This design was run with modified .lib files in place of the original ASAP7 PDK's. Gate delays, capacitances and power were changed (see the excerpt below), so these are not the results of the original ASAP7. The PDK's .lef, .gds and wire RC files are unchanged.

===== src/rtl/keccak_feeder_pkg.sv =====
// Shared types and constants for the keccak message feeder.
// Included by the feeder top and its word emitter.
package keccak_feeder_pkg;

    localparam int WORD_BITS   = 32;
    localparam int WORD_BYTES  = 4;
    localparam int DIGEST_BITS = 512;

    typedef enum logic [2:0] {
        IDLE,
        CLR,
        VEC,
        STR,
        TAIL,
        WAIT
    } state_t;

    // A partial last word carries the tail; an exact multiple of 4 needs one extra zero-byte word.
    function automatic int bytes_to_beats(input int n);
        return n / WORD_BYTES + 1;
    endfunction

endpackage


===== src/rtl/keccak_word_emitter.sv =====
// Output register stage for words going to the keccak core.
// A requested word is taken only while the core padder has room.
module keccak_word_emitter
    import keccak_feeder_pkg::*;
(
    input  logic                 clk,
    input  logic                 reset,
    input  logic                 req,
    input  logic [WORD_BITS-1:0] word,
    input  logic                 is_last,
    input  logic [1:0]           byte_num,
    input  logic                 ke_buffer_full,
    output logic                 accept,
    output logic [WORD_BITS-1:0] ke_in,
    output logic                 ke_in_ready,
    output logic                 ke_is_last,
    output logic [1:0]           ke_byte_num
);

    assign accept = req && !ke_buffer_full;

    // Output stage: one registered word per accepted request.
    always_ff @(posedge clk or negedge reset) begin
        if (!reset) begin
            ke_in       <= '0;
            ke_in_ready <= 1'b0;
            ke_is_last  <= 1'b0;
            ke_byte_num <= 2'd0;
        end else begin
            ke_in_ready <= accept;
            if (accept) begin
                ke_in       <= word;
                ke_is_last  <= is_last;
                ke_byte_num <= byte_num;
            end
        end
    end

endmodule


===== src/rtl/keccak_msg_feeder.sv =====
// Front-end for the keccak sponge core: hashes a wide vector or a byte-length word stream,
// clears the core before each message and holds the captured digest.
module keccak_msg_feeder
    import keccak_feeder_pkg::*;
#(
    parameter int VEC_BITS = 704
)
(
    input  logic                   clk,
    input  logic                   reset,
    input  logic                   start_vec,
    input  logic [VEC_BITS-1:0]    data_vec,
    input  logic                   start_str,
    input  logic [WORD_BITS-1:0]   s_data,
    input  logic                   s_valid,
    input  logic                   s_last,
    input  logic [2:0]             s_bytes,
    output logic                   s_ready,
    output logic                   ke_clr,
    output logic [WORD_BITS-1:0]   ke_in,
    output logic                   ke_in_ready,
    output logic                   ke_is_last,
    output logic [1:0]             ke_byte_num,
    input  logic                   ke_buffer_full,
    input  logic [DIGEST_BITS-1:0] ke_out,
    input  logic                   ke_out_ready,
    output logic                   busy,
    output logic [DIGEST_BITS-1:0] digest,
    output logic                   digest_valid,
    output logic                   start_ignored
);

    localparam int VEC_BYTES = VEC_BITS / 8;
    localparam int CNT_W     = $clog2(VEC_BYTES + 1);
    // Short vectors still need a full word to slice from.
    localparam int SH_W      = (VEC_BITS < WORD_BITS) ? WORD_BITS : VEC_BITS;

    state_t               state, state_nx;
    logic                 use_vec;
    logic [SH_W-1:0]      shreg;
    logic [CNT_W-1:0]     rem;
    logic [31:0]          rem_w;
    logic [2:0]           s_nb;
    logic                 req, is_last, accept;
    logic [WORD_BITS-1:0] word;
    logic [1:0]           byte_num;

    assign rem_w   = 32'(rem);
    assign s_nb    = (s_bytes > 3'd4) ? 3'd4 : s_bytes;
    assign s_ready = (state == STR) && !ke_buffer_full;
    assign busy    = (state != IDLE);

    always_comb begin
        state_nx = state;
        req      = 1'b0;
        word     = '0;
        is_last  = 1'b0;
        byte_num = 2'd0;
        unique case (state)
            IDLE: if (start_vec || start_str) state_nx = CLR;
            CLR:  state_nx = use_vec ? VEC : STR;
            VEC: begin
                req  = 1'b1;
                word = shreg[WORD_BITS-1:0];
                if (rem_w == 32'd4) begin
                    if (accept) state_nx = TAIL;
                end else if (rem_w < 32'd4) begin
                    is_last  = 1'b1;
                    byte_num = rem_w[1:0];
                    if (accept) state_nx = WAIT;
                end
            end
            STR: begin
                req  = s_valid;
                word = s_data;
                if (s_last) begin
                    if (s_nb == 3'd4) begin
                        if (accept) state_nx = TAIL;
                    end else begin
                        // Zero valid bytes is the empty terminator word.
                        is_last  = 1'b1;
                        byte_num = s_nb[1:0];
                        if (s_nb == 3'd0) word = '0;
                        if (accept) state_nx = WAIT;
                    end
                end
            end
            TAIL: begin
                req     = 1'b1;
                is_last = 1'b1;
                if (accept) state_nx = WAIT;
            end
            WAIT: if (ke_out_ready) state_nx = IDLE;
            default: state_nx = IDLE;
        endcase
    end

    always_ff @(posedge clk or negedge reset) begin
        if (!reset) begin
            state         <= IDLE;
            use_vec       <= 1'b0;
            shreg         <= '0;
            rem           <= '0;
            ke_clr        <= 1'b0;
            start_ignored <= 1'b0;
            digest        <= '0;
            digest_valid  <= 1'b0;
        end else begin
            state         <= state_nx;
            ke_clr        <= (state_nx == CLR);
            start_ignored <= (state == IDLE) ? (start_vec && start_str) : (start_vec || start_str);
            if (state == IDLE && (start_vec || start_str)) begin
                use_vec      <= start_vec;
                digest_valid <= 1'b0;
            end
            if (state == IDLE && start_vec) begin
                shreg <= SH_W'(data_vec);
                rem   <= CNT_W'(VEC_BYTES);
            end else if (state == VEC && accept) begin
                shreg <= shreg >> WORD_BITS;
                if (rem_w > 32'd4) rem <= CNT_W'(rem_w - 32'd4);
            end
            if (state == WAIT && ke_out_ready) begin
                digest       <= ke_out;
                digest_valid <= 1'b1;
            end
        end
    end

    keccak_word_emitter u_emit (
        .clk            (clk),
        .reset          (reset),
        .req            (req),
        .word           (word),
        .is_last        (is_last),
        .byte_num       (byte_num),
        .ke_buffer_full (ke_buffer_full),
        .accept         (accept),
        .ke_in          (ke_in),
        .ke_in_ready    (ke_in_ready),
        .ke_is_last     (ke_is_last),
        .ke_byte_num    (ke_byte_num)
    );

endmodule


===== config.mk =====
export PLATFORM = asap7
export DESIGN_NAME = keccak_msg_feeder
export DESIGN_NICKNAME = d
export VERILOG_FILES = /design/src/rtl/keccak_feeder_pkg.sv /design/src/rtl/keccak_word_emitter.sv /design/src/rtl/keccak_msg_feeder.sv
export SDC_FILE = /design/constraint.sdc
export NUM_CORES = 2
export LEC_CHECK = 0
export ABC_CLOCK_PERIOD_IN_PS = 1400
export CAP_MARGIN = 10
export CORE_AREA = 3 3 58.1 58.3
export CORNER = WC
export CTS_CLUSTER_DIAMETER = 30
export CTS_CLUSTER_SIZE = 40
export DETAILED_ROUTE_END_ITERATION = 7
export DIE_AREA = 0 0 61.1 61.3
export DONT_BUFFER_PORTS = 1
export HOLD_SLACK_MARGIN = 10.0
export PLACE_DENSITY_LB_ADDON = 0.1
export SLEW_MARGIN = 20
export SYNTH_ARGS = -nofsm -noshare
export SYNTH_HDL_FRONTEND = slang
export SYNTH_HIERARCHICAL = 1
export SYNTH_MINIMUM_KEEP_SIZE = 0
export SYNTH_SLANG_ARGS = --single-unit
export WC_NLDM_LIB_FILES = /design/modified/asap7sc7p5t_AO_RVT_SS_nldm_211120.lib /design/modified/asap7sc7p5t_INVBUF_RVT_SS_nldm_220122.lib /design/modified/asap7sc7p5t_OA_RVT_SS_nldm_211120.lib /design/modified/asap7sc7p5t_SIMPLE_RVT_SS_nldm_211120.lib /design/modified/asap7sc7p5t_SEQ_RVT_SS_nldm_220123.lib

===== constraint.sdc =====
# times in ps, capacitances in fF
create_clock -name clk -period 1400 [get_ports clk]
set_input_delay 210 -clock clk [delete_from_list [all_inputs] [get_ports clk]]
set_output_delay 210 -clock clk [all_outputs]
set_load 2 [all_outputs]

===== asap7_excerpts/config.mk =====
# From asap7/config.mk (excerpt)
# The design's config.mk overrides what is set with ?=.
export DONT_USE_CELLS          = *x1p*_ASAP7* *xp*_ASAP7*
export DONT_USE_CELLS          += SDF* ICG*
export MIN_ROUTING_LAYER       ?= M2
export MIN_CLK_ROUTING_LAYER   ?= M4
export MAX_ROUTING_LAYER       ?= M7

===== asap7_excerpts/tech.lef =====
# From asap7/lef/asap7_tech_1x_201209.lef (excerpt)
LAYER M1
  TYPE ROUTING ;
  DIRECTION VERTICAL ;
  PITCH 0.036 ;
  WIDTH 0.018 ;
END M1
LAYER M2
  TYPE ROUTING ;
  DIRECTION HORIZONTAL ;
  WIDTH 0.018 ;
  PITCH 0.045 0.036 ;
END M2
LAYER M3
  TYPE ROUTING ;
  DIRECTION VERTICAL ;
  PITCH 0.036 ;
  WIDTH 0.018 ;
END M3
LAYER M4
  TYPE ROUTING ;
  DIRECTION HORIZONTAL ;
  PITCH 0.048 ;
  WIDTH 0.024 ;
END M4
LAYER M5
  TYPE ROUTING ;
  DIRECTION VERTICAL ;
  PITCH 0.048 ;
  WIDTH 0.024 ;
END M5
LAYER M6
  TYPE ROUTING ;
  DIRECTION HORIZONTAL ;
  PITCH 0.064 ;
  WIDTH 0.032 ;
END M6
LAYER M7
  TYPE ROUTING ;
  DIRECTION VERTICAL ;
  PITCH 0.064 ;
  WIDTH 0.032 ;
  TYPE ROUTING ;
  DIRECTION VERTICAL ;
END M7
# From asap7/lef/asap7sc7p5t_28_R_1x_220121a.lef (excerpt)
SITE asap7sc7p5t
  CLASS CORE ;
  SIZE 0.054 BY 0.270 ;
END asap7sc7p5t

===== asap7_excerpts/setRC.tcl =====
# From asap7/setRC.tcl (excerpt)
# Resistance in kohm and capacitance in fF, per um of wire. Final timing uses extracted values instead.
set_layer_rc -layer M2 -resistance 4.62311E-02 -capacitance 1.84542E-01
set_layer_rc -layer M3 -resistance 3.63251E-02 -capacitance 1.53955E-01
set_layer_rc -layer M4 -resistance 2.03083E-02 -capacitance 1.89434E-01
set_layer_rc -layer M5 -resistance 1.93005E-02 -capacitance 1.71593E-01
set_layer_rc -layer M6 -resistance 1.18619E-02 -capacitance 1.76146E-01
set_layer_rc -layer M7 -resistance 1.25311E-02 -capacitance 1.47030E-01
set_wire_rc -signal -resistance 3.23151E-02 -capacitance 1.73323E-01
set_wire_rc -clock -resistance 5.13971E-02 -capacitance 1.44549E-01

===== asap7_excerpts/modified/cells.lib =====
/* modified .lib: these are not the original PDK's values */
/* Excerpt of the modified library that the flow read. Cells: for some kinds of gate, the type with
   the most total area after synthesis. Some cells of the worst setup path after layout are
   included. Some of that path's arcs have their delay table, with only the index points near the
   path's slews and loads. Further tables are examples, with their first few index points only. All
   files have the units and conditions of the first. Everything else is left out. */
/* /design/modified/asap7sc7p5t_AO_RVT_SS_nldm_211120.lib (modified) */
library (asap7sc7p5t_AO_RVT_SS_nldm_211120) {
  delay_model : table_lookup;
  capacitive_load_unit (1,ff);
  leakage_power_unit : "1pW";
  time_unit : "1ps";
  voltage_unit : "1V";
  nom_voltage : 0.63;
  lu_table_template (delay_template_7x7_x1) {
    variable_1 : input_net_transition;
    variable_2 : total_output_net_capacitance;
  }
  power_lut_template (power_template_7x7_x1) {
    variable_1 : input_transition_time;
    variable_2 : total_output_net_capacitance;
  }
  cell (AO21x2_ASAP7_75t_R) {
    area : 0.10206;
    pin (Y) {
      direction : output;
      function : "(A1 * A2) + (B)";
      max_capacitance : 92.16;
      timing () {
        related_pin : "A2";
        timing_sense : positive_unate;
        timing_type : combinational;
        cell_fall (delay_template_7x7_x1) {
          index_1 ("20, 40, 80");
          index_2 ("1.44, 2.88");
          values ( \
            "50.971, 57.7444", \
            "58.914, 65.6549", \
            "72.0992, 79.1346" \
          );
        }
      }
    }
    pin (A1) {
      direction : input;
      capacitance : 0.556149;
    }
    pin (A2) {
      direction : input;
      capacitance : 0.572061;
    }
    pin (B) {
      direction : input;
      capacitance : 0.572711;
    }
  }
  cell (AOI21x1_ASAP7_75t_R) {
    area : 0.11664;
    leakage_power () {
      value : 1501.28;
    }
    pin (Y) {
      direction : output;
      function : "(!A1 * !B) + (!A2 * !B)";
      max_capacitance : 23.04;
      internal_power () {
        related_pin : "B";
        when : "(!A1 * !A2)";
        rise_power (power_template_7x7_x1) {
          index_1 ("5, 10");
          index_2 ("0.36, 0.72");
          values ( \
            "0.232756, 0.235606", \
            "0.228745, 0.230257" \
          );
        }
      }
    }
    pin (A1) {
      direction : input;
      capacitance : 1.11181;
    }
    pin (A2) {
      direction : input;
      capacitance : 0.95618;
    }
    pin (B) {
      direction : input;
      capacitance : 1.15166;
    }
  }
}
/* /design/modified/asap7sc7p5t_INVBUF_RVT_SS_nldm_220122.lib (modified) */
library (asap7sc7p5t_INVBUF_RVT_SS_nldm_211120) {
  lu_table_template (delay_template_7x7_x1) {
    variable_1 : input_net_transition;
    variable_2 : total_output_net_capacitance;
  }
  cell (BUFx12f_ASAP7_75t_R) {
    area : 0.26244;
    leakage_power () {
      value : 6449.78;
    }
    pin (Y) {
      direction : output;
      function : "A";
      max_capacitance : 368.64;
    }
    pin (A) {
      direction : input;
      capacitance : 2.78501;
    }
  }
  cell (BUFx24_ASAP7_75t_R) {
    area : 0.4374;
    pin (Y) {
      direction : output;
      function : "A";
      max_capacitance : 1474.56;
      timing () {
        related_pin : "A";
        timing_sense : positive_unate;
        timing_type : combinational;
        cell_fall (delay_template_7x7_x1) {
          index_1 ("40, 80, 160");
          index_2 ("23.04, 46.08");
          values ( \
            "88.4326, 100.531", \
            "110.718, 122.815", \
            "142.732, 155.959" \
          );
        }
      }
    }
    pin (A) {
      direction : input;
      capacitance : 2.79763;
    }
  }
  cell (INVx1_ASAP7_75t_R) {
    area : 0.04374;
    leakage_power () {
      value : 325.293;
    }
    pin (Y) {
      direction : output;
      function : "!A";
      max_capacitance : 46.08;
      timing () {
        related_pin : "A";
        timing_sense : negative_unate;
        timing_type : combinational;
        cell_fall (delay_template_7x7_x1) {
          index_1 ("20, 40, 80, 160");
          index_2 ("1.44, 2.88, 5.76");
          values ( \
            "19.3348, 27.1697, 42.8056", \
            "26.3575, 35.7551, 51.3772", \
            "36.1255, 49.3111, 68.7053", \
            "49.1342, 67.3035, 94.8329" \
          );
        }
      }
    }
    pin (A) {
      direction : input;
      capacitance : 0.596129;
    }
  }
}
/* /design/modified/asap7sc7p5t_OA_RVT_SS_nldm_211120.lib (modified) */
library (asap7sc7p5t_OA_RVT_SS_nldm_211120) {
  lu_table_template (delay_template_7x7_x1) {
    variable_1 : input_net_transition;
    variable_2 : total_output_net_capacitance;
  }
  cell (OA21x2_ASAP7_75t_R) {
    area : 0.10206;
    leakage_power () {
      value : 1222.88;
    }
    pin (Y) {
      direction : output;
      function : "(A1 * B) + (A2 * B)";
      max_capacitance : 92.16;
      timing () {
        related_pin : "A1";
        timing_sense : positive_unate;
        timing_type : combinational;
        cell_rise (delay_template_7x7_x1) {
          index_1 ("5, 10");
          index_2 ("1.44, 2.88, 5.76");
          values ( \
            "33.519, 39.9594, 51.2005", \
            "35.2185, 41.6678, 52.9126" \
          );
        }
      }
    }
    pin (A1) {
      direction : input;
      capacitance : 0.569436;
    }
    pin (A2) {
      direction : input;
      capacitance : 0.602646;
    }
    pin (B) {
      direction : input;
      capacitance : 0.590085;
    }
  }
}
/* /design/modified/asap7sc7p5t_SIMPLE_RVT_SS_nldm_211120.lib (modified) */
library (asap7sc7p5t_SIMPLE_RVT_SS_nldm_211120) {
  lu_table_template (delay_template_7x7_x1) {
    variable_1 : input_net_transition;
    variable_2 : total_output_net_capacitance;
  }
  power_lut_template (power_template_7x7_x1) {
    variable_1 : input_transition_time;
    variable_2 : total_output_net_capacitance;
  }
  cell (AND2x2_ASAP7_75t_R) {
    area : 0.08748;
    pin (Y) {
      direction : output;
      function : "(A * B)";
      max_capacitance : 92.16;
      timing () {
        related_pin : "A";
        timing_sense : positive_unate;
        timing_type : combinational;
        cell_fall (delay_template_7x7_x1) {
          index_1 ("40, 80, 160");
          index_2 ("2.88, 5.76");
          values ( \
            "61.6292, 72.1754", \
            "77.8255, 88.594", \
            "99.8283, 111.185" \
          );
        }
      }
    }
    pin (A) {
      direction : input;
      capacitance : 0.54147;
    }
    pin (B) {
      direction : input;
      capacitance : 0.593369;
    }
  }
  cell (AND4x1_ASAP7_75t_R) {
    area : 0.10206;
    leakage_power () {
      value : 581.028;
    }
    pin (Y) {
      direction : output;
      function : "(A * B * C * D)";
      max_capacitance : 46.08;
      internal_power () {
        related_pin : "D";
        rise_power (power_template_7x7_x1) {
          index_1 ("5, 10, 20");
          index_2 ("0.72, 1.44, 2.88");
          values ( \
            "0.0835676, 0.0858804, 0.0888909", \
            "0.0816826, 0.0837775, 0.086838", \
            "0.0788529, 0.0809806, 0.0839418" \
          );
        }
      }
    }
    pin (A) {
      direction : input;
      capacitance : 0.669204;
    }
    pin (B) {
      direction : input;
      capacitance : 0.618239;
    }
    pin (C) {
      direction : input;
      capacitance : 0.613844;
    }
    pin (D) {
      direction : input;
      capacitance : 0.637042;
    }
  }
  cell (MAJx2_ASAP7_75t_R) {
    area : 0.13122;
    leakage_power () {
      value : 1856.55;
    }
    pin (Y) {
      direction : output;
      function : "(A * B) + (A * C) + (B * C)";
      max_capacitance : 92.16;
      timing () {
        related_pin : "A";
        timing_sense : positive_unate;
        timing_type : combinational;
        cell_rise (delay_template_7x7_x1) {
          index_1 ("5, 10");
          index_2 ("1.44, 2.88");
          values ( \
            "37.1007, 43.9914", \
            "38.8854, 45.7569" \
          );
        }
      }
    }
    pin (A) {
      direction : input;
      capacitance : 0.633703;
    }
    pin (B) {
      direction : input;
      capacitance : 1.1927;
    }
    pin (C) {
      direction : input;
      capacitance : 1.00619;
    }
  }
  cell (NAND2x1_ASAP7_75t_R) {
    area : 0.08748;
    leakage_power () {
      value : 673.134;
    }
    pin (Y) {
      direction : output;
      function : "(!A) + (!B)";
      max_capacitance : 46.08;
    }
    pin (A) {
      direction : input;
      capacitance : 0.980393;
    }
    pin (B) {
      direction : input;
      capacitance : 0.979911;
    }
  }
  cell (NAND2x2_ASAP7_75t_R) {
    area : 0.1458;
    pin (Y) {
      direction : output;
      function : "(!A) + (!B)";
      max_capacitance : 92.16;
      timing () {
        related_pin : "A";
        timing_sense : negative_unate;
        timing_type : combinational;
        cell_rise (delay_template_7x7_x1) {
          index_1 ("20, 40");
          index_2 ("1.44, 2.88, 5.76");
          values ( \
            "27.6154, 34.1725, 47.042", \
            "36.8677, 44.4283, 57.5897" \
          );
        }
      }
    }
    pin (A) {
      direction : input;
      capacitance : 1.89869;
    }
    pin (B) {
      direction : input;
      capacitance : 2.02561;
    }
  }
  cell (NOR2x1_ASAP7_75t_R) {
    area : 0.08748;
    leakage_power () {
      value : 906.195;
    }
    pin (Y) {
      direction : output;
      function : "(!A * !B)";
      max_capacitance : 46.08;
      timing () {
        related_pin : "A";
        timing_sense : negative_unate;
        timing_type : combinational;
        cell_rise (delay_template_7x7_x1) {
          index_1 ("5, 10, 20");
          index_2 ("0.72, 1.44, 2.88");
          values ( \
            "16.1759, 21.57, 32.2405", \
            "18.0691, 23.5032, 34.2176", \
            "21.3466, 26.8213, 37.6008" \
          );
        }
      }
    }
    pin (A) {
      direction : input;
      capacitance : 0.949607;
    }
    pin (B) {
      direction : input;
      capacitance : 0.965211;
    }
  }
  cell (OR2x2_ASAP7_75t_R) {
    area : 0.08748;
    leakage_power () {
      value : 1443.64;
    }
    pin (Y) {
      direction : output;
      function : "(A) + (B)";
      max_capacitance : 92.16;
      timing () {
        related_pin : "A";
        timing_sense : positive_unate;
        timing_type : combinational;
        cell_rise (delay_template_7x7_x1) {
          index_1 ("5, 10, 20");
          index_2 ("1.44, 2.88");
          values ( \
            "31.0105, 37.3183", \
            "33.2491, 39.5509", \
            "37.4907, 43.7763" \
          );
        }
      }
    }
    pin (A) {
      direction : input;
      capacitance : 0.633866;
    }
    pin (B) {
      direction : input;
      capacitance : 0.65234;
    }
  }
  cell (TIEHIx1_ASAP7_75t_R) {
    area : 0.04374;
    leakage_power () {
      value : 0.58683;
    }
    pin (H) {
      direction : output;
      function : "1";
    }
  }
  cell (XNOR2x2_ASAP7_75t_R) {
    area : 0.16038;
    leakage_power () {
      value : 1771.18;
    }
    pin (Y) {
      direction : output;
      function : "(A * B) + (!A * !B)";
      max_capacitance : 92.16;
      timing () {
        related_pin : "A";
        timing_sense : positive_unate;
        timing_type : combinational;
        when : "B";
        cell_rise (delay_template_7x7_x1) {
          index_1 ("5, 10, 20");
          index_2 ("1.44, 2.88, 5.76");
          values ( \
            "46.7276, 55.3511, 70.2512", \
            "48.6668, 57.2934, 72.1949", \
            "52.4888, 61.0997, 76.0058" \
          );
        }
      }
    }
    pin (A) {
      direction : input;
      capacitance : 0.884147;
    }
    pin (B) {
      direction : input;
      capacitance : 0.841615;
    }
  }
}
/* /design/modified/asap7sc7p5t_SEQ_RVT_SS_nldm_220123.lib (modified) */
library (asap7sc7p5t_SEQ_RVT_SS_nldm_220123) {
  lu_table_template (delay_template_7x7) {
    variable_1 : input_net_transition;
    variable_2 : total_output_net_capacitance;
  }
  power_lut_template (passive_power_template_7x1) {
    variable_1 : input_transition_time;
  }
  cell (DFFASRHQNx1_ASAP7_75t_R) {
    area : 0.37908;
    leakage_power () {
      value : 1761.93;
    }
    pin (QN) {
      direction : output;
      function : "IQN";
      max_capacitance : 46.08;
      timing () {
        related_pin : "CLK";
        timing_sense : non_unate;
        timing_type : rising_edge;
        cell_rise (delay_template_7x7) {
          index_1 ("40, 80");
          index_2 ("2.88, 5.76");
          values ( \
            "171.953, 206.998", \
            "189.069, 224.114" \
          );
        }
      }
    }
    pin (CLK) {
      direction : input;
      capacitance : 0.525118;
      internal_power () {
        when : "(!D * !RESETN * !SETN * !QN)";
        rise_power (passive_power_template_7x1) {
          index_1 ("5, 10");
          values ( \
            "0.201655, 0.200161" \
          );
        }
      }
    }
    pin (D) {
      direction : input;
      capacitance : 0.638651;
    }
    pin (RESETN) {
      direction : input;
      capacitance : 0.85187;
    }
    pin (SETN) {
      direction : input;
      capacitance : 1.24196;
    }
    ff (IQN,IQNN) {
      clear : "!SETN";
      clocked_on : "CLK";
      next_state : "!D";
      preset : "!RESETN";
    }
  }
}

Results with the modified .lib:
* Word level (Yosys, flattened, before mapping) *
Cells that the tools add are included.

storage, ports and cells
  register bits after elaboration = 1266
  output and inout port bits = 553

operators by class
  $add $sub $neg = 1
  order comparisons = 3
  equality and inequality tests = 8
  multiplexer cells = 34
  reduce and logical (&&, ||, !) cells = 17

operators with widths
  operator                                                        number
  two-way mux 704 bit                                             2
  two-way mux 32 bit                                              3
  one-hot mux 32 bit (2 select lines)                             1
  two-way mux 3 bit                                               9
  two-way mux 7 bit                                               3
  one-hot mux 3 bit (6 select lines)                              1
  equality test 3 bit (second input constant)                     3
  two-way mux 1 bit                                               8
  two-way mux 2 bit                                               4
  equality test 7 x 3 -> 1 bit (second input constant)            1
  greater-than comparator 7 x 3 -> 1 bit (second input constant)  1
  logical AND 1 bit                                               7
  less-than comparator 7 x 3 -> 1 bit (second input constant)     1
  subtractor 7 x 3 -> 7 bit (second input constant)               1
  equality test 3 x 1 -> 1 bit (second input constant)            2
  equality test 3 x 2 -> 1 bit (second input constant)            2
  logical NOT 3 bit                                               2
  nonzero test 2 bit                                              3
  one-hot mux 2 bit (2 select lines)                              1
  greater-than comparator 3 bit (second input constant)           1
  one-hot mux 1 bit (3 select lines)                              1
  nonzero test 3 bit                                              1
  one-hot mux 1 bit (2 select lines)                              1
  AND reduction 2 bit                                             1
  3 further kinds                                                 3

* Depth between registers and ports, before layout *
  word-level depth = 9
  depth in mapped cells = 16
  gate-level depth less buffers = 9

* Hierarchy *
Netlist, hierarchy kept.

by module, submodules not included
  module               times used  cells an instance  area an instance (µm²)  sequential area each (µm²)
  keccak_msg_feeder    1           6163               920.742                 465.510
  keccak_word_emitter  1           156                23.109                  13.647

* Least setup slack after synthesis *
No wires, ideal clock.

  path kind = flip-flop to flip-flop
  from = reg state[1]
  to = reg shreg[695]
  setup time = 60.6 ps
  arrival = 1100.3 ps
  required time = 1339.4 ps
  slack = 239.0 ps
  stages on the path, launching flop included = 16
  path buffers = 7
  period minus slack after synthesis = 1161.0 ps
  cell sequence = DFFASRHQNx1 BUFx6f INVx1 BUFx2 OA211x2 AO21x1 BUFx6f NAND2x2 BUFx6f INVx1 AO21x1 BUFx6f NAND2x2 BUFx6f BUFx2 AO32x1

between the ends
  word-level cells in the longest chain between the ends = 6
  elaborated cells between the ends (all ways) = 11

ends and longest elaborated chain
  what                                                                        RTL line                   text
  start, declared                                                             keccak_msg_feeder.sv:38    state_t state, state_nx;
  start signal, assigned                                                      keccak_msg_feeder.sv:109   state <= state_nx;
  equality test 3 x 2 -> 1 bit / equality test 3 bit (equally long branches)  keccak_msg_feeder.sv:59    unique case (state)
  OR reduction 2 bit (no source line)                                         -
  one-hot mux 1 bit (2 select lines) *                                        keccak_msg_feeder.sv:59
  via req                                                                     keccak_msg_feeder.sv:44    logic req, is_last, accept;
  logical AND 1 bit *                                                         keccak_word_emitter.sv:20  assign accept = req && !ke_buffer_full;
  via accept                                                                  keccak_msg_feeder.sv:44
  logical AND 1 bit *                                                         keccak_msg_feeder.sv:119   end else if (state == VEC && accept) begin
  nonzero test 2 bit (no source line) *                                       -
  end signal, assigned                                                        keccak_msg_feeder.sv:117   shreg <= SH_W'(data_vec);
  end signal, assigned                                                        keccak_msg_feeder.sv:120   shreg <= shreg >> WORD_BITS;
  end, declared                                                               keccak_msg_feeder.sv:40    logic [SH_W-1:0] shreg;

The timed path passes the listed nets; every way through them passes the cells marked *.
A chain may end at the register's enable or synchronous reset.

* Worst setup path in the final report *
  from = reg state[2]
  to = reg shreg[387]

The elaborated chain is that of the path after synthesis.

* Use of the excerpt's cells after synthesis *
cells by type
  cell type         number  area (µm²)
  DFFASRHQNx1       1264    479.157
  AOI21x1           672     78.382
  AND4x1            677     69.095
  NAND2x1           678     59.311
  OR2x2             674     58.962
  AND2x2            516     45.140
  BUFx12f           110     28.868
  INVx1             628     27.469
  AO21x2            28      2.858
  OA21x2            5       0.510
  NAND2x2           2       0.292
  NOR2x1            3       0.262
  XNOR2x2           1       0.160
  MAJx2             1       0.131
  TIEHIx1           2       0.087
  other types (18)  1058    93.166
  all cells         6319    943.851

* Slew, load and delay along the final worst setup path *
With extracted wires. A load is pins plus wire; the timer also models wire resistance, so a delay can differ from the table's value at that load.

launch
  path kind = flip-flop to flip-flop
  launch clock arrival = 254.5 ps

arc by arc
  cell type    pins       edge in and out  wire delay to the input (ps)  input transition (ps)  output load (fF)  cell delay (ps)
  DFFASRHQNx1  CLK to QN  rise to rise     0.0                           58.1                   4.48              199.1
  INVx1        A to Y     rise to fall     0.3                           136.0                  2.30              55.2
  AND2x2       A to Y     fall to fall     0.1                           62.1                   3.22              71.7
  AO21x2       A2 to Y    fall to fall     0.3                           37.4                   2.84              64.3
  NAND2x2      A to Y     fall to rise     0.3                           36.5                   3.85              46.9
  INVx1        A to Y     rise to fall     0.2                           73.3                   1.56              35.5
  AO21x2       A1 to Y    fall to fall     0.2                           37.9                   3.57              69.2
  BUFx6f       A to Y     fall to fall     0.2                           42.4                   39.29             91.6
  BUFx12f      A to Y     fall to fall     44.8                          190.9                  46.83             132.7
  BUFx10       A to Y     fall to fall     15.8                          107.8                  19.36             119.1
  BUFx24       A to Y     fall to fall     4.2                           64.0                   32.55             101.3
  BUFx24       A to Y     fall to fall     15.2                          74.9                   34.80             107.6
  AND4x1       B to Y     fall to fall     19.2                          85.4                   1.25              59.8
  AOI21x1      B to Y     fall to rise     0.1                           29.5                   0.71              28.0

end of the path
  arrival = 1537.5 ps
  required time = 1589.3 ps
  slack = 51.9 ps

Results with the modified .lib:
==> metrics.md <==
| Metric | Value |
|---|---|
| Fin. Hold Viols | `0` |
| Total GRT Usage | `0.121` |
| CP Buf/Inv Count | `7` |
| Max incr delay on CP | `199 ps` |
| Die X | `61.1 um` |
| Pre-CTS setup slack | `161 ps` |
| Initial DRC Count | `1,766` |
| Port bufs | `0` |
| Power per cell area | `3390 mW/mm^2` |
| Drc violations | `0` |
| DRT antenna net count | `0` |
| Outcome | `complete, no violations` |
| Relative slew slack | `0.192` |
| Post-route cell area | `0.00116 mm^2` |
| CTS tree | `built` |
| CP max stage cell | `DFFASRHQNx1` |
| Area delta synth->final | `22.5%` |
| Clock Tree Root | `BUFx16f` |
| Clock Skew | `33.1 ps` |
| Clk buf depth | `3` |
| Share of cells above drive strength 1 | `0.372` |
| Final Max Tran Viols | `0` |
| Initial Util | `0.313` |
| First-pass GRT wire length | `52.4 mm` |
| Reg clk slew, reported paths | `85 ps` |
| Flop and latch count out of synthesis | `1,264` |
| # IOs | `1,812` |
| Core area | `0.00302 mm^2` |
| Crit. End Element | `register` |
| Placed Instances | `7,860` |
| Wirelength, routed | `40.0 mm` |
| Final hold slack | `15.4 ps` |
| Synth Instances | `6,319` |
| Element type at the critical path start | `register` |
| Sequential share of the synthesized area | `0.508` |
| Worst hold path type | `in2reg` |
| Crit Path Max Fanout | `57` |
| DP Wirelength | `31.7 mm` |
| Yosys cell types | `33` |
| Yosys top cell area share | `0.508` |
| Vias after detailed routing | `75,800` |
| Max Cap Violations | `0` |
| Router iterations before antenna repair | `4` |
| Post-Syn Area | `944 um^2` |
| H-tree depth | `2` |
| Clock buffer count from CTS | `37` |
| # diodes | `0` |
| Worst-Skew Late Latency | `257 ps` |
| Endpoints failing setup | `0` |
| Final worst slack | `51.9 ps` |
| Setup TNS | `0 ps` |
| # nets final | `10,500` |
| Leading area contributor after synthesis | `DFFASRHQNx1` |
| Highest clock rate | `742 MHz` |
| Syn avg cell area | `0.149 um^2` |
| Overflow after GRT | `0` |
| Arrival @ worst endpoint | `1537 ps` |
| Worst-Margin Slew | `258 ps` |
| Detailed-route vias per instance | `7.67` |
| Vias in the first global route | `63,800` |
| Critical path cell sequence | `INVx1, AND2x2, AO21x2, NAND2x2, INVx1, AO21x2, BUFx6f, BUFx12f, BUFx10, BUFx24, BUFx24, AND4x1, AOI21x1` |
| Tcrit/Tclk final | `0.963` |
| Min Clock Period, post-route | `1348 ps` |
| Crit path max-delay family | `buffers and inverters` |
| Crit path kind | `reg2reg` |
| Cell row count | `203` |
| Placed inst area | `980 um^2` |
| Layout Cells excl Fill | `9,882` |
| Max VDD drop | `1.73 mV` |
| Synth top area cells | `DFFASRHQNx1 (51%), AOI21x1 (8.3%), AND4x1 (7.3%)` |
| Die H | `61.3 um` |
| RSZ-0062 raised after global routing | `no` |
| Routed WL per cell | `4.05 um` |
| Largest net degree at the start of global routing | `114` |
| Die area | `0.00375 mm^2` |
| RePlAce Congestion | `0.613` |
| Crit path required time | `1589 ps` |
| Ys Warns | `33` |
| Clk sink count | `1,264` |
| Pleak | `7060 nW` |
==> Yosys cell counts <==
cell / count
OR5x1: 1
AND4x1: 677
OA211x2: 4
AO221x1: 1
AND2x2: 516
AO21x2: 28
XOR2x2: 1
NAND2x2: 2
DFFASRHQNx1: 1264
AOI21x1: 672
NOR2x1: 3
OR3x1: 2
OR4x1: 4
AND3x2: 1
AO21x1: 524
AND4x2: 1
AOI211x1: 1
MAJx2: 1
INVx2: 1
BUFx4f: 53
BUFx3: 46
TIEHIx1: 2
BUFx6f: 17
OR2x2: 674
OAI21x1: 3
INVx1: 628
BUFx2: 294
BUFx12f: 110
AND3x1: 41
AO32x1: 63
NAND2x1: 678
OA21x2: 5
XNOR2x2: 1
==> registers in the layout (all words and copies together) (netlist names), 2 cells and up <==
| signal | count |
|---|---|
| u_emit/ke_byte_num | 2 |
| u_emit/ke_in | 32 |
| rem | 5 |
| digest | 512 |
| state | 3 |
| shreg | 704 |
==> layout by cell type, fill, tap and decap left out, drive strengths merged, types with 3 or more instances in the layout <==
cell,count
OA211,4
OA21,5
AND3,42
INV,629
OAI21,3
OR4,4
BUF,2208
NOR2,3
AND4,678
DFFASRHQN,1264
OR2,674
TIEHI,1264
AND2,516
NAND2,680
AOI21,672
AO32,63
AO21,552
==> final cells by class <==
| class | instances | area, um^2 |
|---|---|---|
| Sequential cell | 1264 | 479 |
| Fill cell | 15100 | 1860 |
| Clock buffer | 39 | 16.5 |
| Timing Repair Buffer | 2169 | 185 |
| Multi-Input combinational cell | 3904 | 374 |
| Tie cell | 1264 | 55.3 |
| Tap cell | 611 | 17.8 |
| Clock inverter | 2 | 0.758 |
| Inverter | 629 | 27.5 |
==> worst reg2reg max path: cells and delay by family (launching register included) <==
family,cells,stage delay (ps)
flip-flops,1,199
AO/OA/AOI/OAI,3,162
AND/OR/NAND/NOR,3,198
buffers and inverters,7,724
==> timing repair <==
| item | 4_1_cts | 5_1_grt |
|---|---|---|
| hold buffers | 1581 | 338 |
| hold endpoints to repair | 1304 | 338 |
| endpoints found under the setup margin | 0 | 41 |
| setup buffers | 0 | 2 |
==> cell families (layout without fill, tap and decap cells) <==
| kind of cell | count (synthesis) | in the layout | synth area share |
|---|---|---|---|
| adder cells (fa/ha/maj) | 1 | 1 | 0.000139 |
| AND/OR/NAND/NOR | 2600 | 2600 | 0.252 |
| other | 2 | 1264 | 0.0000927 |
| flip-flops | 1264 | 1264 | 0.508 |
| XOR/XNOR | 2 | 2 | 0.000340 |
| AO/OA/AOI/OAI | 1301 | 1301 | 0.144 |
| buffers and inverters | 1149 | 2839 | 0.0959 |
==> report_power, final <==
| part | switching, mW | internal, mW | leakage (nW) |
|---|---|---|---|
| Clock | 0.311 | 0.299 | 216 |
| Combinational | 0.990 | 1.03 | 5510 |
| Sequential | 0.185 | 1.10 | 1340 |
==> path summary, 6_finish.rpt <==
check / start / endpoint / slack, ps / cells after the start
max in group asynchronous: reset / shreg[516] / 789 / 6
min in group asynchronous: reset / digest[100] / 88 / 3
hold / removal: ke_out[373] / digest[373] / 15 / 3
setup reg to reg: state[2] / shreg[387] / 52 / 13
hold reg to reg: use_vec / use_vec / 131 / 1
setup / recovery: state[2] / shreg[387] / 52 / 13
==> metrics by stage <==
stage / total power [mW] / utilization
5_1_grt: 4.06 / 0.383
6_report: 3.92 / 0.383
3_3_place_gp: 3.01 / 0.323
3_5_place_dp: 3.05 / 0.325
2_1_floorplan: 2.92 / -
4_1_cts: 3.86 / 0.369
==> per-layer routing <==
metal	wire [um]	GRT usage	share of wire	vias to the layer above
M4	6660	0.0891	0.17	1269
M5	3090	0.0552	0.077	18
M2	13900	0.254	0.35	43400
M7	0	0	0	-
M1	-	-	-	25300
M6	66	0.00170	0.0016	4
M3	16300	0.205	0.41	5787
(Power assumes the default switching activity.)
